`src/rtl/mem_port_arbiter_pkg.sv`:
```
// Shared types for the unified-memory port arbiter: FSM states, owner tags
// and the width of the IF starvation counter.
package mem_arb_pkg;

  typedef enum logic [1:0] {
    IDLE,
    ISSUE,
    WAIT
  } arb_state_t;

  typedef enum logic {
    OWN_IF,
    OWN_D
  } owner_t;

  localparam int STARVE_CNT_W = 4;

endpackage

```
`src/rtl/mem_port_arbiter_if.sv`:
```
// Signal bundle between the arbiter, the fetch and load/store requesters,
// and the single memory port. The arbiter uses 'slave'; the outside world 'master'.
interface mem_port_arbiter_if #(
  parameter int ADDR_W = 32,
  parameter int DATA_W = 32
);

  logic                  if_req;
  logic [ADDR_W-1:0]     if_addr;
  logic                  if_rvalid;
  logic [DATA_W-1:0]     if_rdata;
  logic                  if_stall;

  logic                  d_req;
  logic                  d_we;
  logic [DATA_W/8-1:0]   d_be;
  logic [ADDR_W-1:0]     d_addr;
  logic [DATA_W-1:0]     d_wdata;
  logic                  d_rvalid;
  logic [DATA_W-1:0]     d_rdata;
  logic                  d_stall;

  logic                  mem_req;
  logic                  mem_we;
  logic [DATA_W/8-1:0]   mem_be;
  logic [ADDR_W-1:0]     mem_addr;
  logic [DATA_W-1:0]     mem_wdata;
  logic                  mem_ready;
  logic                  mem_rvalid;
  logic [DATA_W-1:0]     mem_rdata;

  logic                  spurious_err;

  modport slave (
    input  if_req, if_addr,
    input  d_req, d_we, d_be, d_addr, d_wdata,
    input  mem_ready, mem_rvalid, mem_rdata,
    output if_rvalid, if_rdata, if_stall,
    output d_rvalid, d_rdata, d_stall,
    output mem_req, mem_we, mem_be, mem_addr, mem_wdata,
    output spurious_err
  );

  modport master (
    output if_req, if_addr,
    output d_req, d_we, d_be, d_addr, d_wdata,
    output mem_ready, mem_rvalid, mem_rdata,
    input  if_rvalid, if_rdata, if_stall,
    input  d_rvalid, d_rdata, d_stall,
    input  mem_req, mem_we, mem_be, mem_addr, mem_wdata,
    input  spurious_err
  );

endinterface

```
`src/rtl/mem_port_arbiter_starve.sv`:
```
// Saturating count of DATA grants taken while IF is waiting; at_max_o tells
// the arbiter that IF must win the next grant.
module arb_starve_counter
  import mem_arb_pkg::*;
#(
  parameter int STARVE_MAX = 4
) (
  input  logic clk,
  input  logic rst,
  input  logic grant_d_i,
  input  logic grant_if_i,
  input  logic if_req_i,
  output logic at_max_o
);

  localparam logic [STARVE_CNT_W-1:0] MaxCnt = STARVE_CNT_W'(STARVE_MAX);

  logic [STARVE_CNT_W-1:0] cnt_q, cnt_d;

  always_comb begin
    cnt_d = cnt_q;
    if (!if_req_i || grant_if_i) begin
      cnt_d = '0;
    end else if (grant_d_i && (cnt_q != MaxCnt)) begin
      cnt_d = cnt_q + 1'b1;
    end
  end

  always_ff @(posedge clk or posedge rst) begin
    if (rst) begin
      cnt_q <= '0;
    end else begin
      cnt_q <= cnt_d;
    end
  end

  assign at_max_o = (cnt_q == MaxCnt);

endmodule

```
`src/rtl/mem_port_arbiter.sv`:
```
// Arbitrates instruction fetch and load/store onto one single-ported memory,
// one transaction outstanding at a time, DATA first with an IF starvation guard.
module mem_port_arbiter
  import mem_arb_pkg::*;
#(
  parameter int ADDR_W     = 32,
  parameter int DATA_W     = 32,
  parameter int STARVE_MAX = 4
) (
  input  logic                    clk,
  input  logic                    rst,
  mem_port_arbiter_if.slave       bus_io
);

  localparam int BE_W = DATA_W / 8;

  arb_state_t          state_q, state_d;
  owner_t              owner_q, owner_d;
  logic                mem_req_q, mem_req_d;
  logic                mem_we_q, mem_we_d;
  logic [BE_W-1:0]     mem_be_q, mem_be_d;
  logic [ADDR_W-1:0]   mem_addr_q, mem_addr_d;
  logic [DATA_W-1:0]   mem_wdata_q, mem_wdata_d;
  logic                if_rvalid_q, if_rvalid_d;
  logic                d_rvalid_q, d_rvalid_d;
  logic [DATA_W-1:0]   if_rdata_q, if_rdata_d;
  logic [DATA_W-1:0]   d_rdata_q, d_rdata_d;
  logic                spurious_q, spurious_d;

  logic                grant_d;
  logic                grant_if;
  logic                at_max;

  arb_starve_counter #(
    .STARVE_MAX (STARVE_MAX)
  ) u_starve (
    .clk        (clk),
    .rst        (rst),
    .grant_d_i  (grant_d),
    .grant_if_i (grant_if),
    .if_req_i   (bus_io.if_req),
    .at_max_o   (at_max)
  );

  always_comb begin
    state_d     = state_q;
    owner_d     = owner_q;
    mem_req_d   = mem_req_q;
    mem_we_d    = mem_we_q;
    mem_be_d    = mem_be_q;
    mem_addr_d  = mem_addr_q;
    mem_wdata_d = mem_wdata_q;
    if_rvalid_d = 1'b0;
    d_rvalid_d  = 1'b0;
    if_rdata_d  = if_rdata_q;
    d_rdata_d   = d_rdata_q;
    grant_d     = 1'b0;
    grant_if    = 1'b0;
    spurious_d  = spurious_q | (bus_io.mem_rvalid && (state_q != WAIT));

    unique case (state_q)
      IDLE: begin
        if (bus_io.d_req && !(bus_io.if_req && at_max)) begin
          grant_d     = 1'b1;
          owner_d     = OWN_D;
          mem_req_d   = 1'b1;
          mem_we_d    = bus_io.d_we;
          mem_be_d    = bus_io.d_be;
          mem_addr_d  = bus_io.d_addr;
          mem_wdata_d = bus_io.d_wdata;
          state_d     = ISSUE;
        end else if (bus_io.if_req) begin
          // Fetches are always full-word reads.
          grant_if    = 1'b1;
          owner_d     = OWN_IF;
          mem_req_d   = 1'b1;
          mem_we_d    = 1'b0;
          mem_be_d    = '1;
          mem_addr_d  = bus_io.if_addr;
          mem_wdata_d = '0;
          state_d     = ISSUE;
        end
      end
      ISSUE: begin
        if (bus_io.mem_ready) begin
          mem_req_d = 1'b0;
          state_d   = WAIT;
        end
      end
      WAIT: begin
        if (bus_io.mem_rvalid) begin
          state_d = IDLE;
          if (owner_q == OWN_IF) begin
            if_rvalid_d = 1'b1;
            if_rdata_d  = bus_io.mem_rdata;
          end else begin
            d_rvalid_d = 1'b1;
            if (!mem_we_q) begin
              d_rdata_d = bus_io.mem_rdata;
            end
          end
        end
      end
      default: begin
        state_d = IDLE;
      end
    endcase
  end

  always_ff @(posedge clk or posedge rst) begin
    if (rst) begin
      state_q     <= IDLE;
      owner_q     <= OWN_IF;
      mem_req_q   <= 1'b0;
      mem_we_q    <= 1'b0;
      mem_be_q    <= '0;
      mem_addr_q  <= '0;
      mem_wdata_q <= '0;
      if_rvalid_q <= 1'b0;
      d_rvalid_q  <= 1'b0;
      if_rdata_q  <= '0;
      d_rdata_q   <= '0;
      spurious_q  <= 1'b0;
    end else begin
      state_q     <= state_d;
      owner_q     <= owner_d;
      mem_req_q   <= mem_req_d;
      mem_we_q    <= mem_we_d;
      mem_be_q    <= mem_be_d;
      mem_addr_q  <= mem_addr_d;
      mem_wdata_q <= mem_wdata_d;
      if_rvalid_q <= if_rvalid_d;
      d_rvalid_q  <= d_rvalid_d;
      if_rdata_q  <= if_rdata_d;
      d_rdata_q   <= d_rdata_d;
      spurious_q  <= spurious_d;
    end
  end

  // Stalls depend only on the live request and the registered response pulse.
  assign bus_io.if_stall     = bus_io.if_req && !if_rvalid_q;
  assign bus_io.d_stall      = bus_io.d_req && !d_rvalid_q;
  assign bus_io.if_rvalid    = if_rvalid_q;
  assign bus_io.if_rdata     = if_rdata_q;
  assign bus_io.d_rvalid     = d_rvalid_q;
  assign bus_io.d_rdata      = d_rdata_q;
  assign bus_io.mem_req      = mem_req_q;
  assign bus_io.mem_we       = mem_we_q;
  assign bus_io.mem_be       = mem_be_q;
  assign bus_io.mem_addr     = mem_addr_q;
  assign bus_io.mem_wdata    = mem_wdata_q;
  assign bus_io.spurious_err = spurious_q;

endmodule

```
`src/flat_wrapper.sv`:
```
// flat-port wrapper written by rule: the top's interface ports become plain ports
module mem_port_arbiter_flat import mem_arb_pkg::*;
#(
  parameter int ADDR_W     = 32,
  parameter int DATA_W     = 32,
  parameter int STARVE_MAX = 4
)
  (clk, rst, bus_io_if_req, bus_io_if_addr, bus_io_d_req, bus_io_d_we, bus_io_d_be, bus_io_d_addr, bus_io_d_wdata, bus_io_mem_ready, bus_io_mem_rvalid, bus_io_mem_rdata, bus_io_if_rvalid, bus_io_if_rdata, bus_io_if_stall, bus_io_d_rvalid, bus_io_d_rdata, bus_io_d_stall, bus_io_mem_req, bus_io_mem_we, bus_io_mem_be, bus_io_mem_addr, bus_io_mem_wdata, bus_io_spurious_err);
  mem_port_arbiter_if #(.ADDR_W(ADDR_W), .DATA_W(DATA_W)) bus_io_i ();
  input  logic clk;
  input  logic rst;
  input wire logic [$bits(bus_io_i.if_req)-1:0] bus_io_if_req;
  input wire logic [$bits(bus_io_i.if_addr)-1:0] bus_io_if_addr;
  input wire logic [$bits(bus_io_i.d_req)-1:0] bus_io_d_req;
  input wire logic [$bits(bus_io_i.d_we)-1:0] bus_io_d_we;
  input wire logic [$bits(bus_io_i.d_be)-1:0] bus_io_d_be;
  input wire logic [$bits(bus_io_i.d_addr)-1:0] bus_io_d_addr;
  input wire logic [$bits(bus_io_i.d_wdata)-1:0] bus_io_d_wdata;
  input wire logic [$bits(bus_io_i.mem_ready)-1:0] bus_io_mem_ready;
  input wire logic [$bits(bus_io_i.mem_rvalid)-1:0] bus_io_mem_rvalid;
  input wire logic [$bits(bus_io_i.mem_rdata)-1:0] bus_io_mem_rdata;
  output wire logic [$bits(bus_io_i.if_rvalid)-1:0] bus_io_if_rvalid;
  output wire logic [$bits(bus_io_i.if_rdata)-1:0] bus_io_if_rdata;
  output wire logic [$bits(bus_io_i.if_stall)-1:0] bus_io_if_stall;
  output wire logic [$bits(bus_io_i.d_rvalid)-1:0] bus_io_d_rvalid;
  output wire logic [$bits(bus_io_i.d_rdata)-1:0] bus_io_d_rdata;
  output wire logic [$bits(bus_io_i.d_stall)-1:0] bus_io_d_stall;
  output wire logic [$bits(bus_io_i.mem_req)-1:0] bus_io_mem_req;
  output wire logic [$bits(bus_io_i.mem_we)-1:0] bus_io_mem_we;
  output wire logic [$bits(bus_io_i.mem_be)-1:0] bus_io_mem_be;
  output wire logic [$bits(bus_io_i.mem_addr)-1:0] bus_io_mem_addr;
  output wire logic [$bits(bus_io_i.mem_wdata)-1:0] bus_io_mem_wdata;
  output wire logic [$bits(bus_io_i.spurious_err)-1:0] bus_io_spurious_err;
  assign bus_io_i.if_req = bus_io_if_req;
  assign bus_io_i.if_addr = bus_io_if_addr;
  assign bus_io_i.d_req = bus_io_d_req;
  assign bus_io_i.d_we = bus_io_d_we;
  assign bus_io_i.d_be = bus_io_d_be;
  assign bus_io_i.d_addr = bus_io_d_addr;
  assign bus_io_i.d_wdata = bus_io_d_wdata;
  assign bus_io_i.mem_ready = bus_io_mem_ready;
  assign bus_io_i.mem_rvalid = bus_io_mem_rvalid;
  assign bus_io_i.mem_rdata = bus_io_mem_rdata;
  assign bus_io_if_rvalid = bus_io_i.if_rvalid;
  assign bus_io_if_rdata = bus_io_i.if_rdata;
  assign bus_io_if_stall = bus_io_i.if_stall;
  assign bus_io_d_rvalid = bus_io_i.d_rvalid;
  assign bus_io_d_rdata = bus_io_i.d_rdata;
  assign bus_io_d_stall = bus_io_i.d_stall;
  assign bus_io_mem_req = bus_io_i.mem_req;
  assign bus_io_mem_we = bus_io_i.mem_we;
  assign bus_io_mem_be = bus_io_i.mem_be;
  assign bus_io_mem_addr = bus_io_i.mem_addr;
  assign bus_io_mem_wdata = bus_io_i.mem_wdata;
  assign bus_io_spurious_err = bus_io_i.spurious_err;
  mem_port_arbiter #(.ADDR_W(ADDR_W), .DATA_W(DATA_W), .STARVE_MAX(STARVE_MAX)) u_core (.clk(clk), .rst(rst), .bus_io(bus_io_i));
endmodule
```
`config.mk`:
```
export PLATFORM = asap7
export DESIGN_NAME = mem_port_arbiter_flat
export DESIGN_NICKNAME = d
export VERILOG_FILES = /design/src/rtl/mem_port_arbiter_pkg.sv /design/src/rtl/mem_port_arbiter_if.sv /design/src/rtl/mem_port_arbiter_starve.sv /design/src/rtl/mem_port_arbiter.sv /design/src/flat_wrapper.sv
export SDC_FILE = /design/constraint.sdc
export NUM_CORES = 1
export LEC_CHECK = 0
export BUFFER_PORTS_ARGS = -buffer_cell BUFx2_ASAP7_75t_R
export CAP_MARGIN = 30
export CORE_AREA = 1 1 14.4 14.6
export CORNER = TC
export CTS_BUF_LIST = BUFx8_ASAP7_75t_R
export CTS_CLUSTER_SIZE = 24
export DETAILED_ROUTE_END_ITERATION = 7
export DIE_AREA = 0 0 15.4 15.6
export PLACE_DENSITY = 0.86
export SLEW_MARGIN = 20
export SYNTH_ARGS = -nofsm -noshare
export SYNTH_HDL_FRONTEND = slang
export SYNTH_SLANG_ARGS = --single-unit
```
`constraint.sdc`:
```
# times in ps, capacitances in fF
create_clock -name clk -period 1140 [get_ports clk]
set_clock_uncertainty 10 [all_clocks]
set_input_delay 228 -clock clk [delete_from_list [all_inputs] [get_ports clk]]
set_output_delay 228 -clock clk [all_outputs]
set_load 5 [all_outputs]
```
* After elaboration in Yosys (flattened, before gate mapping)
Index checks and enable logic that the tools add are counted.
W data, S select, Z words.
** Word-level totals
- Bits in registers :: 144
- Word-level logic and storage cells :: 76
** Operators by class
- Add/sub/neg operators :: 1
- Equality and inequality tests :: 8
- Multiplexer cells :: 31
- Bitwise gates (word level) :: 3
- Reduce and logical (&&, ||, !) cells :: 20
** Operators by type and width (count)
- $mux W32 :: 4
- $mux W1 :: 17
- $mux W4 :: 4
- $reduce_and A3 Y1 :: 3
- $mux W2 :: 4
- $logic_and A1 B1 Y1 :: 6
- $ne A2 B2 Y1 const B :: 3
- $pmux W2 S3 :: 1
- $reduce_bool A2 Y1 :: 3
- $add A4 B1 Y4 const B :: 1
- $eq A4 B3 Y1 const B :: 1
- $logic_not A1 Y1 :: 4
- $ne A4 B3 Y1 const B :: 1
- $reduce_and A4 Y1 :: 1
- $ne A3 B2 Y1 const B :: 1
- $eq A2 B1 Y1 const B :: 1
- $eq A2 B2 Y1 const B :: 1
- $logic_not A2 Y1 :: 1
- $not A1 Y1 :: 2
- $pmux W1 S2 :: 1
- $reduce_and A2 Y1 :: 1
- $logic_or A1 B1 Y1 :: 1
- $or A1 B1 Y1 :: 1

* Depth between registers and ports, before layout
Gate-level depths: netlist of run 1.
- Word-level depth :: 9
- Gate-level depth with buffers :: 6
- Gate-level depth less buffers :: 4

* Cells and area by module
From an unflattened synthesis of run 1, not the netlist that was laid out.
** Second synthesis, totals
- Cells, all modules :: 634
- Area total of the unflattened synthesis :: 96.928 um^2
** By module, submodules not included
- mem_port_arbiter :: times used 1, cells an instance 607, area an instance 93.297 um^2, sequential area each 53.071 um^2
- arb_starve_counter :: times used 1, cells an instance 27, area an instance 3.630 um^2, sequential area each 1.516 um^2

* Worst setup path after synthesis of run 1
Ideal clock, no wire load.
- Path kind :: input port to output port
- Start :: in bus_io_if_req
- End :: out bus_io_if_stall
- Arrival time :: 276.3 ps
- Path slack :: 625.7 ps
- Stages :: 2
- Path buffers :: 1
- Cell sequence :: BUFx4f AND2x2
** On the way
- Longest elaborated chain between the ends :: 1
** RTL lines
- start, declared :: RTL line flat_wrapper.sv:12 : input wire logic [$bits(bus_io_i.if_req)-1:0] bus_io_if_req;
- $logic_and A1 B1 Y1 :: RTL line mem_port_arbiter.sv:141 : assign bus_io.if_stall = bus_io.if_req && !if_rvalid_q;
- end, declared :: RTL line flat_wrapper.sv:24 : output wire logic [$bits(bus_io_i.if_stall)-1:0] bus_io_if_stall;
No other way between the ends.

* Final worst setup path of run 1
Same ends and word-level chain as after synthesis.

==> results.py, run 1 <==
metrics = {
    "die": {
        "start_util_pct": 53.26,
        "io_pins": 278,
        "die_x_um": 15.40,
        "coreArea_um2": 180.1,
        "rows": 50,
        "die_area_um2": 240.2,
        "die_h_um": 15.60,
    },
    "sta": {
        "slew_headroom_pct": 18.13,
        "worst_slack_ps": 593.4,
        "slew_violations": 0,
        "setup_tns_ps": 0,
        "finalHoldViolations": 0,
        "max_freq_mhz": 1829,
        "setup_violations": 0,
        "fin_crit_ps": 546.6,
        "period_share_pct": 47.95,
        "tightest_slew_ps": 262.0,
        "rsz0062_at_grt": "no",
        "whs_ps": 45.08,
    },
    "layout": {
        "drive_gt1_share_pct": 47.23,
        "num-nets-final": 1173,
        "antenna_cells": 0,
        "synthToLayoutAreaGrowth_pct": 32.69,
    },
    "place": {
        "place.port_buffers": 277,
        "gp_congestion": 0.5687,
        "place_ws_ps": 563.7,
        "dp_hpwl_mm": 1.578,
    },
    "critical_path": {
        "crit_arrival_ps": 309,
        "cpMaxStageDelayCell": "BUFx2",
        "path_cells": "BUFx2 -> AND2x2 -> BUFx2",
        "critPathLaunchType": "primary input",
        "crit_type": "primary input to output port",
        "cp_max_fo": 9,
        "cp_num_cells": 3,
        "slowest_delay_ps": 27,
        "end_kind": "output port",
        "path_common_cell": "BUFx2",
        "critPathRequiredTime_ps": 902,
        "reg2reg_from": "u_core.state_q[0]",
        "path_buf_inv": 2,
        "cp_top_family": "buffers and inverters",
        "reg2regPathDepth": 4,
        "startpoint": "bus_io_if_req",
    },
    "global_route": {
        "overflow": 0,
        "first_global_vias": 6856,
        "grt_max_degree": 88,
        "grt_pass1_wl_mm": 3.405,
        "grt_usage_pct": 10.93,
    },
    "routing": {
        "dr.pass1.iters": 5,
        "drt_wl_total_mm": 2.179,
        "vias_per_cell": 6.400,
        "wl_m3_um": 986,
        "wirelength_m2_um": 731,
        "wl_m4_um": 310,
        "wl_per_cell_um": 1.901,
        "via_count": 7334,
        "drt.antenna.violating_nets": 0,
        "drcViolationCount": 0,
        "drt_iter0_drc": 209,
    },
    "worst_hold_path": {
        "holdPathStages": 1,
        "min_from": "u_core.bus_io.spurious_err",
        "hold_path.class": "register to register",
    },
    "status": {
        "status": "complete, no violations",
    },
    "synthesis": {
        "synthesis.area_um2": 95.89,
        "yosys.area_share.xor_xnor_pct": 0.1672,
        "synth_cell_types": 30,
        "synth.top_cell.area_share_pct": 56.93,
        "yosys-top-cells-area": "DFFASRHQNx1 57%, OA21x2 6.9%, INVx1 6.6%",
        "synth-compound-area-share_pct": 20.94,
        "synthArstFlopShare_pct": 100.0,
        "synth_ff_type": "DFFASRHQNx1",
        "synth_comb_area_leader": "compound AO/OA/AOI/OAI gates",
        "synth_cells": 629,
        "yosys_register_bits": 144,
        "synthSimpleGateAreaFrac_pct": 10.96,
        "synth_top_area_cell": "DFFASRHQNx1",
        "ys_seq_area_share_pct": 56.93,
        "yosysWarnings": 1,
        "synth_fa_ha_area_share_pct": 0,
        "avgSynthCellArea_um2": 0.1525,
    },
    "clock_tree": {
        "cts.sinks": 144,
        "cts_setup_buffers": 0,
        "hold_buffers": 0,
        "htreeDepth": 4,
        "ctsLongestPathBuffers": 2,
        "cts_root_buf": "BUFx8",
        "cts-resized-gates": 0,
        "clock_latency_ps": 62,
        "cts_tree": "done",
        "clkTransAtPathRegs_ps": 15,
        "numCtsBuffers": 17,
    },
    "run": {
        "maxCapViolations": 0,
    },
    "power": {
        "vdd_drop_max_mv": 1.782,
        "power_density_nw_per_um2": 6516,
        "cellLeakagePower_nw": 87.07,
    },
}
## worst register-to-register path, delay by kind of cell, from the launching register on
kind / cells / stage delay, ps
buffers and inverters: 2 / 130
AND/OR/NAND/NOR: 1 / 111
AO/OA/AOI/OAI: 1 / 56
flip-flops: 1 / 77
## placed cells by master (no fill, tap or decap), drive strengths merged, types with 2 or more instances in the layout
cell type and count:
OA211 2, OAI21 2, OA21 65, AO32 34
AO21 36, TIEHI 144, AND3 4, BUF 305
NAND2 35, DFFASRHQN 144, OR4 2, AND4 2
AND2 38, INV 156, OA22 36, OR2 33
## power breakdown
group / switching [mW] / internal [mW]
Combinational: 0.249 / 0.170
Sequential: 0.0308 / 0.253
Clock: 0.0556 / 0.0710
Total: 0.335 / 0.494
## cells in the mapped netlist (4+ instances only)
cell,count
OA21x2,65
AND2x2,38
BUFx4f,5
INVx1,145
NAND2x1,35
BUFx2,18
BUFx3,10
OR2x2,33
OA22x2,36
AND3x1,4
AO32x1,34
DFFASRHQNx1,144
AO21x1,35
## metal layers
metal,up-vias,GRT usage (%),part of all wire (%)
M1,2683,-,-
M2,3837,23.98,34
M3,657,20.63,45
M4,157,4.959,14
M5,0,4.749,6.9
M6,0,0,0
M7,-,0,0
## area by class of cell
class | count | area, um2
well taps | 100 | 2.916
fillers | 939 | 52.82
repair buffers | 282 | 21.45
clock inverters | 8 | 0.6561
tie cells | 144 | 6.299
multi-input cells | 297 | 30.75
flip-flops and latches | 144 | 54.59
inverters | 148 | 6.561
clock buffers | 23 | 4.024
## cells by family (layout without fill, tap and decap cells)
kind of cell           after synthesis  count (layout)
buffers and inverters              187             461
AO/OA/AOI/OAI                      178             178
flip-flops                         144             144
AND/OR/NAND/NOR                    118             118
other                                1             144
XOR/XNOR                             1               1
## worst paths after layout
check,to,slack [ps]
worst max-delay path,bus_io_if_stall,593
worst min-delay path,u_core.bus_io.spurious_err,45
worst max register to register,u_core.bus_io.if_rdata[13],738
worst min register to register,u_core.bus_io.spurious_err,45
max in group asynchronous,u_core.bus_io.mem_addr[29],797
min in group asynchronous,u_core.bus_io.d_rdata[27],176
## flip-flops by register name (all words and copies together), names as in the netlist
name / count
u_core.bus_io.mem_addr: 32
u_core.u_starve.cnt_q: 4
u_core.bus_io.mem_be: 4
u_core.state_q: 2
u_core.bus_io.if_rvalid: 1
u_core.bus_io.spurious_err: 1
u_core.bus_io.d_rdata: 32
u_core.bus_io.mem_wdata: 32
u_core.bus_io.mem_req: 1
u_core.bus_io.if_rdata: 32
u_core.owner_q: 1
u_core.bus_io.d_rvalid: 1
u_core.bus_io.mem_we: 1
## through the flow
| stage | instance area, um2 | util, % | power, mW | instances |
|---|---|---|---|---|
| finish | 127.2 | 70.66 | 0.8291 | 1146 |
| global route | 127.2 | 70.66 | 0.8544 | 1146 |
| CTS | 126.2 | 70.06 | 0.8301 | 1143 |
| detailed placement | 121.5 | 67.47 | 0.7046 | 1112 |
| global placement | 121.5 | 67.47 | 0.7000 | 1112 |
| floorplan | 102.1 | - | 0.6037 | 772 |
Note: power is estimated with default switching activity, not from simulation.
==> inputs of run 2 (changes only) <==
CORE_AREA = 1 1 15.4 15.6   (was 1 1 14.4 14.6)
DIE_AREA = 0 0 16.4 16.6   (was 0 0 15.4 15.6)
PLACE_DENSITY = 0.79   (was 0.86)
clock period = 480 ps   (was 1140 ps; I/O delays follow)
==> results.py, run 2 (synthesized netlist as in run 1, its figures left out) <==
metrics = {
    "critical_path": {
        "crit_type": "register to register",
        "reg2regPathDepth": 4,
        "cpMaxStageDelayCell": "OA31x2",
        "crit_arrival_ps": 383,
        "path_cells": "NAND3x1 -> OA31x2 -> AO21x1 -> OA22x2",
        "critPathLaunchType": "register",
        "end_kind": "register",
        "slowest_delay_ps": 119,
        "cp-endpoint": "u_core.bus_io.mem_addr[24]",
        "critPathRequiredTime_ps": 514,
        "rr_endpoint": "u_core.bus_io.mem_addr[24]",
        "reg2reg_from": "u_core.u_starve.cnt_q[0]",
        "startpoint": "u_core.u_starve.cnt_q[0]",
        "cp_max_fo": 69,
        "ff2ff_setup_slack_ps": 130,
    },
    "clock_tree": {
        "ctsLongestPathBuffers": 2,
        "cts_tree": "done",
        "clkTransAtPathRegs_ps": 17,
        "clock_latency_ps": 63,
        "numCtsBuffers": 17,
        "cts.sinks": 144,
        "cts-resized-gates": 0,
        "hold_buffers": 0,
        "cts_setup_buffers": 0,
        "cts_root_buf": "BUFx8",
        "htreeDepth": 4,
    },
    "layout": {
        "num-nets-final": 1172,
        "synthToLayoutAreaGrowth_pct": 32.13,
        "stdcell_count": 1152,
        "design_area_um2": 126.7,
        "regArea_um2": 54.59,
        "multi_input_area_um2": 30.75,
        "drive_gt1_share_pct": 47.23,
        "most-common-layout-cells": "277 x BUFx2, 145 x INVx1, 144 x DFFASRHQNx1, 144 x TIEHIx1, 65 x OA21x2",
        "final_util_pct": 61.64,
        "final_common_cell": "BUFx2",
        "antenna_cells": 0,
        "fillers": 1096,
    },
    "die": {
        "start_util_pct": 46.65,
        "io_pins": 278,
        "rows": 53,
        "coreArea_um2": 205.5,
        "die_area_um2": 272.2,
        "die_h_um": 16.60,
        "die_x_um": 16.40,
    },
    "sta": {
        "tightest_slew_ps": 245.0,
        "slew_violations": 0,
        "fin_crit_ps": 349.8,
        "setup_tns_ps": 0,
        "rsz0062_at_grt": "no",
        "slew_headroom_pct": 23.44,
        "period_share_pct": 72.87,
        "setup_violations": 0,
        "max_freq_mhz": 2859,
        "finalHoldViolations": 0,
        "whs_ps": 41.16,
        "worst_slack_ps": 130.2,
    },
    "power": {
        "power_density_nw_per_um2": 15400,
        "total_power_mw": 1.952,
        "vdd_drop_max_mv": 4.407,
        "cellLeakagePower_nw": 84.74,
    },
    "routing": {
        "dr.pass1.iters": 3,
        "drt.antenna.violating_nets": 0,
        "wl_m3_um": 963,
        "wl_m4_um": 365,
        "via_count": 7220,
        "wl_per_cell_um": 1.914,
        "drt_iter0_drc": 125,
        "wirelength_m2_um": 718,
        "drcViolationCount": 0,
        "vias_per_cell": 6.267,
        "drt_wl_total_mm": 2.205,
    },
    "worst_hold_path": {
        "min_from": "bus_io_mem_rvalid",
        "hold_path.class": "primary input to register",
    },
    "status": {
        "status": "complete, no violations",
    },
    "place": {
        "place_ws_ps": 112.5,
        "place_inst": 1120,
        "placed_area_um2": 122.0,
        "place.port_buffers": 277,
        "dp_hpwl_mm": 1.602,
        "gp_congestion": 0.5511,
    },
    "run": {
        "maxCapViolations": 0,
    },
    "global_route": {
        "grt_max_degree": 73,
        "grt_usage_pct": 9.724,
        "grt_pass1_wl_mm": 3.387,
        "overflow": 0,
        "first_global_vias": 6672,
    },
}
## run 2: changes by cell type in the layout (fill, tap and decap cells not counted), sizes merged
cell | before | now
BUF | 305 | 299
CKINVDC | 0 | 1
INV | 156 | 161
## run 2: layout make-up
class	count	area share (%)
flip-flops and latches	144	43.08
clock inverters	14	1.220
well taps	106	2.440
repair buffers	281	16.35
tie cells	144	4.971
clock buffers	18	2.486
multi-input cells	297	24.27
inverters	148	5.178
## run 2: worst max-delay path: cells and delay by family, from the launching register on
family / cells / cell delay [ps]
and+or+nand+nor: 1 / 34
DFF: 1 / 83
AOI/OAI and AO/OA: 3 / 184
## run 2: report_power, final
part           leakage [nW]  total [mW]  internal [mW]  switching (mW)
registers              25.9       0.672          0.599          0.0726
clock network          5.92       0.292          0.143           0.149
logic                  52.9       0.988          0.401           0.588
## run 2: routing by layer
| layer | vias up | share of wire [%] | GRT usage, % |
|---|---|---|---|
| M4 | 157 | 17 | 5.445 |
| M6 | 0 | 0 | 0 |
| M3 | 588 | 44 | 16.98 |
| M2 | 3791 | 33 | 21.44 |
| M5 | 2 | 7.2 | 4.851 |
| M7 | - | 0 | 0 |
| M1 | 2682 | - | - |
## run 2: how the worst min path moves through the flow
stage	end	slack, ps	depth (start not counted)
after CTS	u_core.bus_io.d_rvalid	40	2
after global placement	u_core.bus_io.spurious_err	46	1
after global routing	u_core.bus_io.d_rvalid	37	2
final	u_core.bus_io.d_rvalid	41	2
after detailed placement	u_core.bus_io.spurious_err	47	1
after floorplan	u_core.bus_io.spurious_err	44	1
